[src/rtl/alu_result_stage.sv]
// Registered output stage for the 16-bit ALU: adds zero/negative flags and a wrapping
// sequence tag, and decouples downstream back-pressure through a 2-entry skid buffer.
module alu_result_stage #(
    parameter int WIDTH = 16,
    parameter int SEQ_W = 4
) (
    input  logic             clk,
    input  logic             rst_n,
    input  logic             flush,
    input  logic             in_valid,
    output logic             in_ready,
    input  logic [WIDTH-1:0] in_data,
    output logic             out_valid,
    input  logic             out_ready,
    output logic [WIDTH-1:0] out_data,
    output logic             out_zr,
    output logic             out_ng,
    output logic [SEQ_W-1:0] out_seq
);

    typedef struct packed {
        logic [WIDTH-1:0] data;
        logic             zr;
        logic             ng;
        logic [SEQ_W-1:0] seq;
    } entry_t;

    typedef enum logic [1:0] {
        EMPTY = 2'd0,
        ONE   = 2'd1,
        TWO   = 2'd2
    } state_t;

    localparam entry_t RESET_ENTRY = '{data: '0, zr: 1'b1, ng: 1'b0, seq: '0};

    state_t           state;
    entry_t           main_entry;
    entry_t           skid_entry;
    entry_t           new_entry;
    logic [SEQ_W-1:0] seq_cnt;
    logic             in_xfer;
    logic             out_xfer;

    // Flags are captured once at acceptance and travel with the entry.
    always_comb begin
        new_entry      = RESET_ENTRY;
        new_entry.data = in_data;
        new_entry.zr   = (in_data == '0);
        new_entry.ng   = in_data[WIDTH-1];
        new_entry.seq  = seq_cnt;
    end

    assign in_xfer  = in_valid & in_ready;
    assign out_xfer = out_valid & out_ready;

    // NOTE: every register here is updated with <= so all entries move on the same edge
    // without ordering hazards between the MAIN and SKID transfers.
    always_ff @(posedge clk or negedge rst_n) begin
        if (!rst_n) begin
            state      <= EMPTY;
            main_entry <= RESET_ENTRY;
            skid_entry <= RESET_ENTRY;
            seq_cnt    <= '0;
            in_ready   <= 1'b0;
            out_valid  <= 1'b0;
        end else if (flush) begin
            state     <= EMPTY;
            seq_cnt   <= '0;
            in_ready  <= 1'b1;
            out_valid <= 1'b0;
        end else begin
            in_ready <= 1'b1;
            if (in_xfer)
                seq_cnt <= seq_cnt + 1'b1;
            case (state)
                EMPTY: begin
                    if (in_xfer) begin
                        main_entry <= new_entry;
                        out_valid  <= 1'b1;
                        state      <= ONE;
                    end
                end
                ONE: begin
                    if (in_xfer && out_xfer) begin
                        main_entry <= new_entry;
                    end else if (in_xfer) begin
                        skid_entry <= new_entry;
                        in_ready   <= 1'b0;
                        state      <= TWO;
                    end else if (out_xfer) begin
                        out_valid <= 1'b0;
                        state     <= EMPTY;
                    end
                end
                TWO: begin
                    // in_ready is low here, so only the output side can move.
                    if (out_xfer) begin
                        main_entry <= skid_entry;
                        state      <= ONE;
                    end else begin
                        in_ready <= 1'b0;
                    end
                end
                default: begin
                    out_valid <= 1'b0;
                    state     <= EMPTY;
                end
            endcase
        end
    end

    assign out_data = main_entry.data;
    assign out_zr   = main_entry.zr;
    assign out_ng   = main_entry.ng;
    assign out_seq  = main_entry.seq;

endmodule
[config.mk]
export PLATFORM = asap7
export DESIGN_NAME = alu_result_stage
export DESIGN_NICKNAME = d
export VERILOG_FILES = /design/src/rtl/alu_result_stage.sv
export SDC_FILE = /design/constraint.sdc
export NUM_CORES = 1
export LEC_CHECK = 0
export ABC_CLOCK_PERIOD_IN_PS = 170
export BUFFER_PORTS_ARGS = -buffer_cell BUFx4_ASAP7_75t_R
export CAP_MARGIN = 20
export CORE_UTILIZATION = 42
export CORNER = BC
export CTS_BUF_LIST = BUFx4_ASAP7_75t_R BUFx8_ASAP7_75t_R
export CTS_CLUSTER_SIZE = 28
export DETAILED_ROUTE_END_ITERATION = 8
export PLACE_DENSITY = 0.66
export SYNTH_ARGS = -nofsm -noshare
export SYNTH_HDL_FRONTEND = slang
export SYNTH_SLANG_ARGS = --single-unit
[constraint.sdc]
# times in ps, capacitances in fF
create_clock -name clk -period 170 [get_ports clk]
set_clock_uncertainty 10 [all_clocks]
set_input_delay 34 -clock clk [delete_from_list [all_inputs] [get_ports clk]]
set_output_delay 34 -clock clk [all_outputs]
set_load 2 [all_outputs]
==> flow_summary.yaml, run 1 <==
clocking:
  clock-sinks: 50
  cts_tree: "done"
  clkLatencyLatePin_ps: 43
  cts-buffers-inserted: 5
  path_clk_slew_ps: 19
  clk_path_buf_depth: 2
  root_buffer: "BUFx4"
  h-tree-depth: 2
placed_design:
  dp_hpwl_um: 489
  place.port_buffers: 44
  gp_congestion: 0.544
  dp_cells: 420
worst_setup_path:
  critPathSlowestCell: "DFFASRHQNx1"
  worstSetupPathType: "reg2reg"
  worstReg2RegEnd: "skid_entry[3]$_DFFE_PN0P_"
  critPathCapture: "skid_entry[3]$_DFFE_PN0P_"
  r2r_slack_ps: -12
  critPathLaunch: "out_valid$_DFFE_PN0P_"
  crit_top_cell: "BUFx6f"
  worstSetupStartpointType: "flop"
  r2r_start: "out_valid$_DFFE_PN0P_"
  cp_cell_sequence: "INVx2 -> AO21x2 -> BUFx6f -> NOR3x2 -> BUFx6f -> NAND2x1 -> OA21x2"
  required_ps: 191
  max_stage_delay_ps: 47
  ff2ff_path_depth: 7
  cp_max_fo: 8
  arrival_ps: 202
  cp-end-kind: "flop"
global_route:
  grt_pass1_vias: 2573
  grt_pass1_wl_mm: 1.20
  grtUsageTotal_pct: 7.42
  gr-total-overflow: 0
  grt_max_degree: 40
drt:
  top_layer_used: "M5"
  via_count: 2689
  drt_wl_total_um: 729
  drc: 0
  wl_m4_um: 66
  drtAntennaViolNets: 0
  routed_via_density: 5.94
  wl_per_cell_um: 1.61
  drt-m2-wl_um: 267
  drt_pre_antenna_iters: 3
  drt-initial-drc-count: 96
  routed-wl-m3_um: 367
final_layout:
  multi_input_area_um2: 14.7
  fin_nets: 405
  areaGrowthSynthToFinish_pct: 38.9
  layout.core_utilization_pct: 59.0
  drive_above_1_share_pct: 39.7
  num-fill-cells: 481
  layout.cells.non_filler: 453
  antennaDiodeCount: 0
  regArea_um2: 19.0
floorplan:
  design.die.area_um2: 127
  num_rows: 34
  dieHeight_um: 11.3
  start_util_pct: 42.5
  die_w_um: 11.3
  fp.coreArea_um2: 84.8
  ios: 45
power:
  leakage_nw: 27.7
  comb_power_share_pct: 36.6
  internal-power_mw: 1.03
  p_clk_share_pct: 16.7
  irDropWorstVdd_uv: 6980
  power_frac_seq_pct: 46.7
  powerDensity_nw_per_um2: 30000
  p_sw_share_pct: 31.3
  p_switching_mw: 0.470
status:
  status: "finished, violations left"
  violations: "setup timing"
synthesis:
  syn_avg_cell_area_um2: 0.149
  synthTopCellsByCount: "DFFASRHQNx1 (50), NAND2x1 (31), INVx1 (30)"
  synth.area.top_cells: "DFFASRHQNx1 (53%), NAND2x1 (7.5%), AOI21x1 (6.5%)"
  ys_ff_latch: 50
  synth.most_common_cell: "DFFASRHQNx1"
  yosysWarningCount: 1
  seq_area_frac_synth_pct: 52.6
  synth_top_area_share_pct: 52.6
  synth_cells: 242
  synth_area_um2: 36.0
  synth_cell_types: 27
  synth_ff_type: "DFFASRHQNx1"
  synthArstFlopShare_pct: 100
  synth_top_area_cell: "DFFASRHQNx1"
timing:
  hold_violations: 0
  rsz0062_at_grt: "true"
  drv_slew: 0
  setup_ws_ps: -11.7
  fmax_mhz: 5500
  slew-limit-headroom_pct: 73.2
  tightest_slew_ps: 85.9
  finalSetupViolCount: 43
  setup-tns-final_ps: -324
  fin_crit_sh_pct: 107
  period_minus_slack_ps: 182
worst_hold_path:
  hp-start: "in_data[11]"
  hold_path_class: "in2reg"
flow_run:
  maxCapViolCount: 0
[state kept, by name (all words and copies together) (netlist names), 2 cells and up]
register / flops
skid_entry: 21
out_data: 15
out_seq: 4
seq_cnt: 4
state: 2
[worst max-delay path: cells and delay by family (launching register included)]
kind / cells / cell delay [ps]
flops: 1 / 47
buf+inv: 3 / 47
compound gates: 2 / 37
simple gates: 2 / 26
[cells by family after synthesis]
family | count (synthesis) | share of synthesized area (%)
AO/OA/AOI/OAI | 72 | 21.3
other | 1 | 0.121
buffers and inverters | 46 | 7.37
flip-flops | 50 | 52.6
XOR/XNOR | 1 | 0.445
AND/OR/NAND/NOR | 72 | 18.2
[per-layer routing]
layer	GRT usage [%]	vias up
M7	0	-
M6	0	0
M5	2.45	0
M4	2.07	31
M3	15.2	140
M2	16.6	1488
M1	-	1030
[per-stage QoR]
step | power, mW | setup WS, ps | area (µm²) | hold slack (ps)
2_1_floorplan | 1.04 | -13.8 | 38.4 | -1.79
3_3_place_gp | 1.23 | -14.0 | 46.6 | 29.0
3_5_place_dp | 1.23 | -15.6 | 46.6 | 29.3
4_1_cts | 1.50 | -8.90 | 49.5 | 0.177
5_1_grt | 1.55 | -15.0 | 50.0 | 0.254
6_report | 1.50 | -11.7 | 50.0 | 1.34
[cell type report]
class | count | area share, %
repair buffers | 99 | 19.8
flip-flops and latches | 50 | 37.9
clock buffers | 7 | 1.57
tie cells | 50 | 4.37
multi-input cells | 146 | 29.4
inverters | 32 | 2.91
well taps | 68 | 3.96
clock inverters | 1 | 0.117
[worst min-delay path by stage]
stage | to | slack, ps | depth (start not counted)
3_5_place_dp | out_data[11]$_DFFE_PN0P_ | 29 | 1
5_1_grt | skid_entry[17]$_DFFE_PN0P_ | 0.3 | 2
2_1_floorplan | out_zr$_DFFE_PN1P_ | -2 | 0
3_3_place_gp | out_data[11]$_DFFE_PN0P_ | 29 | 1
6_report | skid_entry[17]$_DFFE_PN0P_ | 1 | 2
4_1_cts | skid_entry[19]$_DFFE_PN0P_ | 0.2 | 2
[power groups by stage]
stage	logic, mW	registers, mW	clock network, mW
after detailed placement	0.514	0.718	0
after floorplan	0.335	0.710	0
after CTS	0.540	0.705	0.253
after global routing	0.575	0.710	0.264
after global placement	0.510	0.716	0
final	0.550	0.702	0.251
[cells in the final DEF (no fill, tap or decap), drive strengths merged]
cell / n
OA21: 5
NOR3: 1
AOI22: 1
TIEHI: 50
DFFASRHQN: 50
BUF: 106
AND5: 1
OR3: 6
OR4: 3
AO21: 27
NAND2: 32
AND2: 5
OR2: 3
AOI21: 20
OA211: 20
AND4: 1
XOR2: 1
OR5: 1
INV: 33
AND3: 3
NOR2: 16
[timing repair]
item | in CTS | in global routing
hold buffers | 11 | 2
setup buffers | 2 | 2
pin swaps | 13 | 13
endpoints found under the setup margin | 43 | 48
hold endpoints to repair | 46 | 2
cloned | 8 | 0
gates resized for setup | 15 | 6
No activity file was read; power rests on OpenSTA's default activity.
==> run 2: changes to the inputs <==
CORE_ASPECT_RATIO = 0.9   (was unset)
==> run 2 against run 1 <==
  * The flow still finishes with violations (setup timing)
  * Sequential share of layout area increased by 0.12 points
  * Worst hold slack better by 0.50 ps
  * Non-clock buffer count grew 1
  * Fmax barely moved
  * Largest cell class unchanged
  * Core utilization increased by 0.36 points
  * Global-route usage rose by 0.11 points
  * Combinational power increased by 0.9%
  * Register-to-register slack about the same
==> flow_summary.yaml, run 2 (synthesis gave the netlist of run 1 again) <==
status:
  status: "finished, violations left"
  violations: "setup timing"
drt:
  wl_m4_um: 73
  routed_via_density: 6.05
  wl_per_cell_um: 1.65
  drt_wl_total_um: 744
  drc: 0
  via_count: 2724
  top_layer_used: "M5"
  drtAntennaViolNets: 0
  drt-m2-wl_um: 281
  drt-initial-drc-count: 91
  drt_pre_antenna_iters: 4
  routed-wl-m3_um: 361
final_layout:
  num-fill-cells: 468
  areaGrowthSynthToFinish_pct: 38.4
  layout.core_utilization_pct: 59.4
  final_cell_mix: "DFFASRHQNx1 (50), TIEHIx1 (50), BUFx4 (47)"
  fin_nets: 406
  regArea_um2: 19.0
  regMostFlops: "skid_entry"
  antennaDiodeCount: 0
  largest_reg_flops: 21
  drive_above_1_share_pct: 40.2
  multi_input_area_um2: 14.8
worst_setup_path:
  cp_cell_sequence: "AND5x2 -> AO21x2 -> OA211x2 -> AOI21x1"
  critPathLaunch: "state[0]$_DFFE_PN0P_"
  cp-end-kind: "flop"
  max_stage_delay_ps: 54
  arrival_ps: 202
  worstSetupPathType: "reg2reg"
  critPathTopFamily: "compound AO/OA/AOI/OAI gates"
  worstSetupStartpointType: "flop"
  path_buf_inv: 0
  worst-path-stages: 4
  r2r_start: "state[0]$_DFFE_PN0P_"
  critPathSlowestCell: "DFFASRHQNx1"
  required_ps: 191
  cp_max_fo: 11
  ff2ff_path_depth: 4
timing:
  drv_slew: 0
  rsz0062_at_grt: "true"
  finalSetupViolCount: 47
  period_minus_slack_ps: 182
  hold_violations: 0
  fmax_mhz: 5500
  tightest_slew_ps: 103
  setup_ws_ps: -11.7
  slew-limit-headroom_pct: 67.9
  fin_crit_sh_pct: 107
global_route:
  grt_max_degree: 48
  gr-total-overflow: 0
  grt_pass1_vias: 2610
  grt_pass1_wl_mm: 1.22
  grtUsageTotal_pct: 7.53
flow_run:
  maxCapViolCount: 0
floorplan:
  fp.coreArea_um2: 84.0
  design.die.area_um2: 127
  ios: 45
  num_rows: 32
  start_util_pct: 42.9
  dieHeight_um: 10.8
  die_w_um: 11.8
clocking:
  root_buffer: "BUFx4"
  clkLatencyLatePin_ps: 43
  cts-buffers-inserted: 5
  path_clk_slew_ps: 20
  clock-sinks: 50
  clk_path_buf_depth: 2
  h-tree-depth: 2
  cts_tree: "done"
power:
  powerDensity_nw_per_um2: 30200
  internal-power_mw: 1.02
  leakage_nw: 27.1
  comb_power_share_pct: 36.8
  power_frac_seq_pct: 46.6
  p_clk_share_pct: 16.5
  p_switching_mw: 0.482
  p_sw_share_pct: 32.0
  irDropWorstVdd_uv: 9200
placed_design:
  gp_congestion: 0.528
  place.port_buffers: 44
  dp_slack_ps: -17.3
  dp_hpwl_um: 481
worst_hold_path:
  hold_path_class: "in2async"
run 2: cell count changes in the layout (fill, tap and decap cells not counted), sizes merged:
cell / delta
INV: +1
run 2: path summary, 6_finish.rpt:
kind	end	slack, ps
setup / recovery	out_data[14]$_DFFE_PN0P_	-12
setup reg to reg	out_data[14]$_DFFE_PN0P_	-12
hold / removal	out_data[12]$_DFFE_PN0P_	2
hold reg to reg	out_data[0]$_DFFE_PN0P_	29
min in group clk	out_valid$_DFFE_PN0P_	6
max in group asynchronous	skid_entry[5]$_DFFE_PN1P_	93
run 2: routing by layer:
layer / up-vias / global-route usage [%]
M1: 1032 / -
M4: 32 / 2.07
M5: 0 / 2.23
M6: 0 / 0
M2: 1508 / 17.3
M3: 152 / 15.2
M7: - / 0
run 2: power by group through the flow:
stage | clock (mW) | combinational, mW | sequential [mW]
after CTS | 0.252 | 0.536 | 0.705
after global routing | 0.263 | 0.582 | 0.711
after detailed placement | 0 | 0.511 | 0.718
final | 0.249 | 0.555 | 0.703
after global placement | 0 | 0.507 | 0.715
after floorplan | 0 | 0.335 | 0.710
run 2: worst register-to-register path, delay by kind of cell, from the launching register on:
kind	cells	stage delay, ps
AND/OR/NAND/NOR	1	32
flip-flops	1	54
AO/OA/AOI/OAI	3	73
run 2: area by class of cell:
class	instances	share of cell area [%]
tap	64	3.74
multi-input combinational	146	29.8
tie	50	4.38
inverter	32	2.92
timing repair buffer	100	19.5
clock inverter	2	0.292
sequential	50	38.0
clock buffer	6	1.37
run 2: what timing repair did:
action,4_1_cts,5_1_grt
hold buffers,14,0
endpoints found under the setup margin,44,51
gates cloned,6,0
pin swaps,24,10
resized for setup,11,2
hold endpoints to repair,52,0
setup buffers,2,7
run 2: metrics by stage:
step | setup TNS, ps | power, mW | instance area (µm²) | cells | hold WS (ps)
2_1_floorplan | -277 | 1.04 | 38.4 | 291 | -1.79
3_3_place_gp | -405 | 1.22 | 46.1 | 413 | 28.7
3_5_place_dp | -452 | 1.23 | 46.1 | 413 | 28.4
4_1_cts | -302 | 1.49 | 49.0 | 443 | 5.80
5_1_grt | -558 | 1.56 | 49.9 | 450 | 4.29
6_report | -384 | 1.51 | 49.9 | 450 | 1.83
==> run 3: changes to the inputs <==
SETUP_SLACK_MARGIN = 5.0   (was unset)
==> run 3 against run 2 <==
  * The run ends with hold timing, setup timing unresolved
  * Non-clock buffer count increased by 7
  * Flip-flop and latch count is the same
  * Combinational power is 7.9% higher
  * Clock power decreased by 11%
  * Core utilization grew 0.42 points
  * Global-route usage fell by 0.47 points
  * Cell count increased by 1.6%
  * Cell area is 0.70% higher
  * Register-to-register slack improved by 2 ps
  * Critical path type unchanged
  * Critical endpoint is now skid_entry[9]$_DFFE_PN0P_
==> flow_summary.yaml, run 3 (synthesis gave the netlist of run 1 again) <==
status:
  status: "finished, violations left"
  violations: "hold timing, setup timing"
global_route:
  grt_pass1_vias: 2532
  top_usage_layer: "M2"
  gr-total-overflow: 0
  grt_use_m4_pct: 2.29
  grt_max_degree: 35
  m2_usage_pct: 15.7
  grt_pass1_wl_mm: 1.15
  grtUsageTotal_pct: 7.05
  use_m3_pct: 14.2
worst_setup_path:
  required_ps: 190
  arrival_ps: 200
  worstSetupStartpointType: "flop"
  cp-end-kind: "flop"
  worstSetupPathType: "reg2reg"
  cp_max_fo: 16
timing:
  slew-limit-headroom_pct: 78.1
  hold_violations: 3
  setup_ws_ps: -9.36
  fmax_mhz: 5580
  drv_slew: 0
  tightest_slew_ps: 69.9
  rsz0062_at_grt: "true"
  fin_crit_sh_pct: 106
  period_minus_slack_ps: 179
  timing.hold.ws_ps: -0.901
  setup-tns-final_ps: -305
  finalSetupViolCount: 43
drt:
  drt_wl_total_um: 683
  drt-initial-drc-count: 74
  drt_pre_antenna_iters: 4
  routed_via_density: 5.80
  via_count: 2651
  drtAntennaViolNets: 0
  drc: 0
  wl_per_cell_um: 1.49
placed_design:
  placed_area_um2: 46.6
  dp_slack_ps: -15.7
  gp_congestion: 0.520
  place.port_buffers: 44
  dp_hpwl_um: 496
power:
  leakage_nw: 27.5
  comb_power_share_pct: 39.5
  p_clk_share_pct: 14.6
  power_frac_seq_pct: 45.8
  internal-power_mw: 1.03
  irDropWorstVdd_uv: 8620
  p_sw_share_pct: 32.0
  powerDensity_nw_per_um2: 30200
  p_switching_mw: 0.484
clocking:
  clock-sinks: 50
  cts-buffers-inserted: 5
  root_buffer: "BUFx4"
  clkLatencyLatePin_ps: 44
  path_clk_slew_ps: 21
  cts_tree: "done"
  clk_path_buf_depth: 2
  h-tree-depth: 2
worst_hold_path:
  hold_path_class: "in2async"
floorplan:
  dieHeight_um: 10.8
  design.die.area_um2: 127
  die_w_um: 11.8
  start_util_pct: 42.9
  ios: 45
  num_rows: 32
  fp.coreArea_um2: 84.0
flow_run:
  maxCapViolCount: 0
final_layout:
  regArea_um2: 19.0
  multi_input_area_um2: 14.6
  fin_nets: 413
  num-fill-cells: 469
  areaGrowthSynthToFinish_pct: 39.4
  regMostFlops: "skid_entry"
  drive_above_1_share_pct: 40.7
  fin_area_um2: 50.2
  antennaDiodeCount: 0
  layout.core_utilization_pct: 59.8
  final_cell_mix: "DFFASRHQNx1 (50), TIEHIx1 (50), BUFx4 (41)"
  largest_reg_flops: 21
## run 3: changes by cell type in the layout (fill, tap and decap cells not counted)
cell | before | now
BUFx8 | 1 | 0
NOR3x2 | 1 | 0
AND2x4 | 0 | 1
BUFx6f | 11 | 10
AND5x1 | 0 | 1
BUFx4f | 0 | 7
AND2x2 | 5 | 4
BUFx4 | 47 | 41
BUFx3 | 29 | 40
NOR3x1 | 0 | 1
INVx2 | 2 | 4
INVx3 | 3 | 2
BUFx2 | 18 | 14
AND5x2 | 1 | 0
## run 3: area by class of cell
cell class              instances  share of cell area, %
inverters                      32                   2.90
flip-flops and latches         50                   37.7
tie cells                      50                   4.35
repair buffers                107                   20.8
clock buffers                   5                   1.02
clock inverters                 3                  0.377
well taps                      64                   3.72
multi-input cells             146                   29.1
## run 3: stage by stage
stage / hold slack (ps) / total power, mW / std cells
final: -0.901 / 1.51 / 457
after global routing: 0.887 / 1.57 / 457
after CTS: 0.140 / 1.47 / 445
after detailed placement: 29.4 / 1.23 / 417
after global placement: 28.9 / 1.23 / 417
after floorplan: -1.79 / 1.04 / 291
## run 3: repair_timing
item | 4_1_cts | 5_1_grt
setup buffers | 5 | 12
endpoints found under the hold margin | 44 | 0
hold buffers | 12 | 0
endpoints found under the setup margin | 47 | 65
pin swaps | 10 | 6
cloned | 3 | 0
gates resized for setup | 6 | 8
## run 3: path summary, 6_finish.rpt
path,from,endpoint,slack [ps],depth (start not counted)
max in group asynchronous,rst_n,skid_entry[3]$_DFFE_PN0P_,98,3
setup reg to reg,out_valid$_DFFE_PN0P_,skid_entry[9]$_DFFE_PN0P_,-9,6
hold reg to reg,skid_entry[5]$_DFFE_PN1P_,skid_entry[5]$_DFFE_PN1P_,29,1
setup / recovery,out_valid$_DFFE_PN0P_,skid_entry[9]$_DFFE_PN0P_,-9,6
min in group clk,in_data[4],skid_entry[10]$_DFFE_PN0P_,2,2
hold / removal,rst_n,out_data[9]$_DFFE_PN0P_,-0.9,2
## run 3: critical path, stage by stage (launching register included)
cell and delay (ps):
DFFASRHQNx1 48, INVx2 10, AO21x2 22, NOR3x1 24, BUFx6f 25, NOR2x1 10, AO21x1 12
## run 3: per-layer routing
layer | share of wire [%] | vias up | wire (µm)
M7 | 0 | - | 0
M6 | 0 | 0 | 0
M5 | 4.0 | 0 | 27
M4 | 8.8 | 30 | 60
M3 | 48 | 120 | 325
M2 | 39 | 1454 | 269
M1 | - | 1047 | -
## run 3: power groups by stage
stage	Clock (mW)	Combinational [mW]	Sequential [mW]
CTS	0.226	0.545	0.703
global route	0.238	0.628	0.703
floorplan	0	0.335	0.710
detailed placement	0	0.516	0.718
global placement	0	0.512	0.715
finish	0.222	0.599	0.694
